===== src/rtl/gf_sqsc_mul_4_masked_pipe.sv =====
`default_nettype none
// ============================================================================
// Module      : gf_sqsc_mul_4_masked_pipe
// Description : Two-stage, first-order masked computation of
//               sqsc(x_h ^ x_l) ^ mul4(x_h, x_l) over GF(2^4) in the
//               normal basis [alpha^8, alpha^2] / GF(2^2) [W^2, W] tower.
//               Stage 1 forms five share-cross terms and stage 2 folds them
//               in a fixed order. The fold starts with the fresh mask, so no
//               unmasked value ever appears. Valid/ready flow control.
// Revision    : 1.0 - initial release
// ============================================================================
module gf_sqsc_mul_4_masked_pipe (
    input  logic       clk,
    input  logic       rst_n,
    input  logic       in_valid,
    output logic       in_ready,
    input  logic [7:0] in_data,
    input  logic [7:0] in_mask,
    input  logic [3:0] in_rand,
    output logic       out_valid,
    input  logic       out_ready,
    output logic [3:0] out_data,
    output logic [3:0] out_mask,
    output logic [7:0] out_a,
    output logic [7:0] out_m
);

    // GF(2^2) multiply, normal basis [W^2, W]
    function automatic logic [1:0] gf2_mul(input logic [1:0] a, input logic [1:0] b);
        logic t;
        t = (a[1] ^ a[0]) & (b[1] ^ b[0]);
        return {(a[1] & b[1]) ^ t, (a[0] & b[0]) ^ t};
    endfunction

    // GF(2^2) scale by N = W^2
    function automatic logic [1:0] gf2_scl_n(input logic [1:0] a);
        return {a[0], a[1] ^ a[0]};
    endfunction

    // GF(2^2) scale by N^2 = W
    function automatic logic [1:0] gf2_scl_n2(input logic [1:0] a);
        return {a[1] ^ a[0], a[1]};
    endfunction

    // GF(2^2) square: a bit swap in normal basis
    function automatic logic [1:0] gf2_sq(input logic [1:0] a);
        return {a[0], a[1]};
    endfunction

    // GF(2^4) multiply over the GF(2^2) tower
    function automatic logic [3:0] gf4_mul(input logic [3:0] a, input logic [3:0] b);
        logic [1:0] ph;
        logic [1:0] pl;
        logic [1:0] p;
        ph = gf2_mul(a[3:2], b[3:2]);
        pl = gf2_mul(a[1:0], b[1:0]);
        p  = gf2_scl_n(gf2_mul(a[3:2] ^ a[1:0], b[3:2] ^ b[1:0]));
        return {ph ^ p, pl ^ p};
    endfunction

    // GF(2^4) square-then-scale by nu
    function automatic logic [3:0] gf4_sqsc(input logic [3:0] a);
        return {gf2_sq(a[3:2] ^ a[1:0]), gf2_scl_n2(gf2_sq(a[1:0]))};
    endfunction

    logic [3:0] ah;
    logic [3:0] al;
    logic [3:0] mh;
    logic [3:0] ml;
    logic       s1_valid;
    logic       s2_valid;
    logic       accept;
    logic       s2_load;
    logic [3:0] u0;
    logic [3:0] u1;
    logic [3:0] u2;
    logic [3:0] u3;
    logic [3:0] u4;
    logic [3:0] s1_rand;
    logic [7:0] s1_a;
    logic [7:0] s1_m;

    assign ah = in_data[7:4];
    assign al = in_data[3:0];
    assign mh = in_mask[7:4];
    assign ml = in_mask[3:0];

    // Ready is a function of occupancy and downstream only, never of in_valid
    assign in_ready  = !s1_valid || !s2_valid || out_ready;
    assign accept    = in_valid && in_ready;
    assign s2_load   = s1_valid && (!s2_valid || out_ready);
    assign out_valid = s2_valid;

    // Stage 1 occupancy: fills on accept, empties when stage 2 takes it
    always_ff @(posedge clk or negedge rst_n) begin
        if (!rst_n) begin
            s1_valid <= 1'b0;
        end else begin
            s1_valid <= accept || (s1_valid && !s2_load);
        end
    end

    // Stage 1 terms; fresh mask R is folded into u0 so every later sum is masked
    always_ff @(posedge clk or negedge rst_n) begin
        if (!rst_n) begin
            u0      <= 4'h0;
            u1      <= 4'h0;
            u2      <= 4'h0;
            u3      <= 4'h0;
            u4      <= 4'h0;
            s1_rand <= 4'h0;
            s1_a    <= 8'h00;
            s1_m    <= 8'h00;
        end else if (accept) begin
            u0      <= in_rand ^ gf4_mul(ah, al);
            u1      <= gf4_mul(ah, ml);
            u2      <= gf4_mul(mh, al);
            u3      <= gf4_mul(mh, ml) ^ gf4_sqsc(mh ^ ml);
            u4      <= gf4_sqsc(ah ^ al);
            s1_rand <= in_rand;
            s1_a    <= in_data;
            s1_m    <= in_mask;
        end
    end

    // Stage 2 occupancy: loads from stage 1, empties on downstream handshake
    always_ff @(posedge clk or negedge rst_n) begin
        if (!rst_n) begin
            s2_valid <= 1'b0;
        end else begin
            s2_valid <= s2_load || (s2_valid && !out_ready);
        end
    end

    // Stage 2 fold in fixed order starting from the R-carrying term
    always_ff @(posedge clk or negedge rst_n) begin
        if (!rst_n) begin
            out_data <= 4'h0;
            out_mask <= 4'h0;
            out_a    <= 8'h00;
            out_m    <= 8'h00;
        end else if (s2_load) begin
            out_data <= (((u0 ^ u1) ^ u2) ^ u3) ^ u4;
            out_mask <= s1_rand;
            out_a    <= s1_a;
            out_m    <= s1_m;
        end
    end

endmodule
`default_nettype wire


===== config.mk =====
export PLATFORM = ihp-sg13g2
export DESIGN_NAME = gf_sqsc_mul_4_masked_pipe
export DESIGN_NICKNAME = d
export VERILOG_FILES = /design/src/rtl/gf_sqsc_mul_4_masked_pipe.sv
export SDC_FILE = /design/constraint.sdc
export NUM_CORES = 1
export LEC_CHECK = 0
export ABC_CLOCK_PERIOD_IN_PS = 4200
export BUFFER_PORTS_ARGS = -buffer_cell sg13g2_buf_1
export CELL_PAD_IN_SITES_DETAIL_PLACEMENT = 0
export CELL_PAD_IN_SITES_GLOBAL_PLACEMENT = 1
export CORE_MARGIN = 24
export CORE_UTILIZATION = 51
export CTS_CLUSTER_DIAMETER = 200
export DETAILED_ROUTE_END_ITERATION = 10
export PLACE_DENSITY_LB_ADDON = 0.12
export SYNTH_ARGS = -nofsm -noshare
export SYNTH_HDL_FRONTEND = slang
export SYNTH_SLANG_ARGS = --single-unit

===== constraint.sdc =====
create_clock -name clk -period 4.2 [get_ports clk]
set_clock_uncertainty 0.2 [all_clocks]
set_input_delay 0.84 -clock clk [delete_from_list [all_inputs] [get_ports clk]]
set_output_delay 0.84 -clock clk [all_outputs]
set_load 0.1 [all_outputs]

## After elaboration in Yosys (flattened, before gate mapping)

Cells that the tools add are included.
Widths: inputs -> output; s select.

| word-level totals | value |
|---|---|
| bits in registers | 66 |
| input port bits | 24 |
| word-level logic and storage cells | 127 |
| output and inout port bits | 26 |

| cells by class | value |
|---|---|
| reduce and logical (&&, ||, !) cells | 13 |
| bitwise operators | 100 |

Operator list:

| operator | count |
|---|---|
| $xor 1x1->1 | 42 |
| $and 1x1->1 | 36 |
| $xor 4x4->4 | 8 |
| $xor 2x2->2 | 14 |
| $logic_or 1x1->1 | 5 |
| $logic_and 1x1->1 | 4 |
| $logic_not 1->1 | 4 |

## Longest topological paths before layout

| depth | value |
|---|---|
| depth in word-level cells | 7 |
| mapped depth | 8 |
| depth with buffers taken out | 5 |

## Least setup slack after synthesis

OpenSTA, ideal clock, no wires.

| timing path | value |
|---|---|
| path kind | input to output |
| start point | input port out_ready |
| end point | output port in_ready |
| data required time | 3.160 ns |
| arrival | 1.149 ns |
| buffers on the path | 1 |
| stages | 2 |
| setup slack | 2.011 ns |
| cells stage by stage | nand3b_1 buf_2 |

| between the ends | value |
|---|---|
| longest elaborated chain between the ends | 1 |

Ends and longest elaborated chain:

| what | RTL line | source |
|---|---|---|
| start, declared | 21 | `input logic out_ready,` |
| $logic_or 1x1->1 | 89 | `assign in_ready = !s1_valid \|\| !s2_valid \|\| out_ready;` |
| end, declared | 16 | `output logic in_ready,` |

Every way passes these cells.

## Worst setup path in the final report

Ends and elaborated chain as after synthesis.

==> parameters.txt <==
Parameter                              Value

Worst setup path
  CP Cell Sequence ... buf_1, nand3b_1, buf_1
  Reg-to-reg critical path endpoint ... s1_a[1]$_DFFE_PN0P_
  Critical-path maximum fanout ... 6
  Internal reg-to-reg setup slack ... 2540 ps
  Critical path's most frequent cell ... sg13g2_buf_1
  Startpoint type of the worst setup path ... input pin
  Required time at the endpoint of the critical path ... 3160 ps
  Slowest Stage Delay on Critical Path ... 340 ps
  Setup crit end kind ... output port
  Cell type of the slowest stage on the worst timing path ... sg13g2_buf_1
  Data arrival time of the critical path ... 1440 ps
  Critical Setup Path Class ... in2out
  Register-to-Register Path Depth ... 6
  Origin of the critical flop-to-flop path ... out_valid$_DFF_PN0_

Final layout
  Storage cell area ... 0.00323 sq mm
  Relative area change from synthesis to final layout ... 8.76%
  End-of-flow core utilization ... 57.3%
  Final layout net count ... 540
  Area occupied by multi-input gates ... 0.00365 sq mm
  Share of final-layout standard cells stronger than drive strength 1 ... 3.22%
  Ant. Diodes ... 0
  Filler cells ... 775

Flow run
  Number of maximum-capacitance constraint violations ... 0

GRT
  Maximum number of pins on one net before global-route repair ... 17
  Via count of the first global-routing pass ... 3396
  GRT Resource Usage Total ... 6.37%
  First-pass GRT wire length ... 21000 microns
  Number of antenna violations at the first check in global routing ... 0
  Global route overflow ... 0

Die
  Floorplan die height ... 169 microns
  Initial core utilization ... 52.7%
  Floorplan die area ... 0.0285 sq mm
  Tap Count ... 0
  Die X ... 169 microns
  # rows ... 31
  # IOs ... 50
  Core area ... 0.0141 sq mm

Synthesis
  Number of distinct library cells after synthesis ... 30
  Yosys reg bits ... 66
  Share of synthesized cell area in and, or, nand and nor gates ... 17.5%
  Share of synthesized area spent on multiplexers ... 9.28%
  Syn Nets ... 466
  Cells after Synth ... 442
  Mean area per synthesized cell ... 16.8 sq um
  Compound-gate portion of the synthesized area ... 10.8%
  Post-Synthesis Cell Area ... 0.00743 sq mm
  Xor-xnor portion of the synthesized cell area ... 11.5%
  Register area share after synthesis ... 43.5%
  Predominant post-synthesis flop cell ... sg13g2_dfrbpq_1
  Largest family of logic cells by synthesized area ... simple AND/OR/NAND/NOR gates
  Number of warnings issued by yosys ... 1

Clock network
  TritonCTS clock tree ... done
  Number of buffers inserted by hold repair at cts ... 0
  Source-to-sink clock delay at the later pin of the worst-skew pair ... 330 ps
  Depth of the CTS H-tree ... 4
  Clock slew at the register clock pins of the worst setup and hold paths ... 30 ps
  Root buffer cell ... sg13g2_buf_4
  Number of buffers added for setup after CTS ... 0
  Quantity of gates resized following cts ... 0
  Largest buffer count on any clock path ... 2
  Num CTS Buffers ... 17
  Sink count of the clock tree ... 66

Timing
  Final count of negative-setup-slack endpoints ... 0
  Clock period minus worst slack ... 2480 ps
  Max-fanout violation count ... 1
  Pins over their slew limit ... 0
  Rel. slew slack ... 82.7%
  Unrepaired setup endpoints after global routing ... false
  Achievable clock frequency ... 404 MHz
  Worst-margin pin slew ... 433 ps
  Count of endpoints failing hold in the final timing report ... 0
  Aggregate negative setup slack ... 0 ps
  Period Utilization, post-route ... 59.0%

Route
  Detailed-route via count ... 3162
  Post-route DRC ... 0
  Final routed wire length divided by cell count ... 24.6 microns
  DR vias/cell ... 5.99
  Residual antenna-violating net count after detailed routing ... 0
  Detailed router's first-iteration violation count ... 157
  Number of iterations in the first detailed-routing pass ... 4
  Post-Route WL ... 13000 microns

Run status
  Result of the run ... finished with violations
  Violated checks ... max-fanout violations

Hold path
  Start point of the worst hold path ... out_data[0]$_DFFE_PN0P_
  Worst hold endpoint ... out_data[0]$_DFFE_PN0P_
  Hold depth ... 2
  Type of the tightest min-delay check ... reg2reg

Place
  Sum of net half-perimeters after detailed placement ... 10600 microns
  Final RePlAce weighted congestion ... 0.497
  Port Buffer Count ... 49

Pwr
  Worst supply voltage drop on vdd ... 2.88 mV
  Power density over the cells ... 263 mW/mm^2
  Standby leakage power ... 421 nW
==> layer usage <==
layer   track usage, %  routed length [microns]  vias to the layer above
Metal4          0.0315                      176                        0
Metal3            11.4                     6510                       34
Metal5               0                        0                        -
Metal2            14.3                     6290                     1424
Metal1               -                        -                     1704
==> layout make-up <==
cell class | instances | area share (%)
Clock buffer | 17 | 4.85
Clock inverter | 14 | 0.943
Inverter | 10 | 0.673
Multi-Input combinational cell | 328 | 45.2
Sequential cell | 66 | 40.0
Timing Repair Buffer | 93 | 8.35
==> placed cells by master, fill, tap and decap left out, drive strengths merged <==
| cell type | Yosys | final |
|---|---|---|
| or4 | 3 | 3 |
| nand4 | 2 | 2 |
| mux2 | 38 | 38 |
| nor3 | 12 | 12 |
| or3 | 2 | 2 |
| xnor2 | 41 | 41 |
| and3 | 1 | 1 |
| and4 | 3 | 3 |
| nor4 | 3 | 3 |
| o21ai | 46 | 46 |
| dfrbpq | 66 | 66 |
| nor2b | 19 | 19 |
| nand2b | 12 | 12 |
| a22oi | 3 | 3 |
| nand3 | 11 | 11 |
| buf | 38 | 110 |
| a221oi | 5 | 5 |
| or2 | 4 | 4 |
| inv | 10 | 24 |
| and2 | 8 | 8 |
| nand3b | 7 | 7 |
| a21oi | 27 | 27 |
| nor2 | 14 | 14 |
| nand2 | 46 | 46 |
| xor2 | 18 | 18 |
| a21o | 3 | 3 |
==> Yosys cell counts (5+ instances only) <==
master | n | area, sq um
sg13g2_a21oi_1 | 27 | 245
sg13g2_a221oi_1 | 5 | 72.6
sg13g2_and2_1 | 8 | 72.6
sg13g2_buf_1 | 16 | 116
sg13g2_buf_2 | 7 | 63.5
sg13g2_buf_4 | 7 | 102
sg13g2_buf_8 | 7 | 165
sg13g2_dfrbpq_1 | 66 | 3230
sg13g2_inv_1 | 10 | 54.4
sg13g2_mux2_1 | 38 | 689
sg13g2_nand2_1 | 46 | 334
sg13g2_nand2b_1 | 12 | 109
sg13g2_nand3_1 | 11 | 99.8
sg13g2_nand3b_1 | 7 | 88.9
sg13g2_nor2_1 | 14 | 102
sg13g2_nor2b_1 | 19 | 172
sg13g2_nor3_1 | 12 | 109
sg13g2_o21ai_1 | 46 | 417
sg13g2_xnor2_1 | 41 | 595
sg13g2_xor2_1 | 18 | 261
==> critical path: cells and delay by family <==
kind	cells	cell delay, ps
buffers and inverters	2	400
AND/OR/NAND/NOR	1	200
==> where the power goes <==
group	switching [mW]	internal (mW)	total (mW)
sequential	0.0477	1.03	1.08
clock	0.176	0.296	0.472
combinational	0.405	0.174	0.579
==> sequential cells by signal (all words and copies together), names as in the netlist, 4 cells and up <==
register / cells
u3: 4
u0: 4
s1_a: 8
out_a: 8
u1: 4
out_m: 8
out_mask: 4
out_data: 4
u4: 4
u2: 4
s1_m: 8
s1_rand: 4
==> kinds of logic after synthesis <==
group	after synthesis
buf+inv	48
compound gates	84
flops	66
xor+xnor	59
simple gates	147
mux	38
==> worst max path at each step <==
| stage | start | end |
|---|---|---|
| after floorplan | out_ready | in_ready |
| after global placement | out_ready | in_ready |
| after detailed placement | out_ready | in_ready |
| after CTS | out_ready | in_ready |
| after global routing | out_ready | in_ready |
| final | out_ready | in_ready |
==> metrics by stage <==
| stage | instance area [sq um] | power [mW] | std cells | setup slack [ps] | hold slack, ps |
|---|---|---|---|---|---|
| 2_1_floorplan | 7430 | 1.57 | 442 | 2010 | 62.3 |
| 3_3_place_gp | 7620 | 1.66 | 497 | 1720 | 71.3 |
| 3_5_place_dp | 7620 | 1.67 | 497 | 1720 | 75.5 |
| 4_1_cts | 8080 | 2.14 | 528 | 1720 | 84.2 |
| 5_1_grt | 8080 | 2.22 | 528 | 1680 | 103 |
| 6_report | 8080 | 2.13 | 528 | 1720 | 79.6 |
Power figures use the tool's default switching activity.
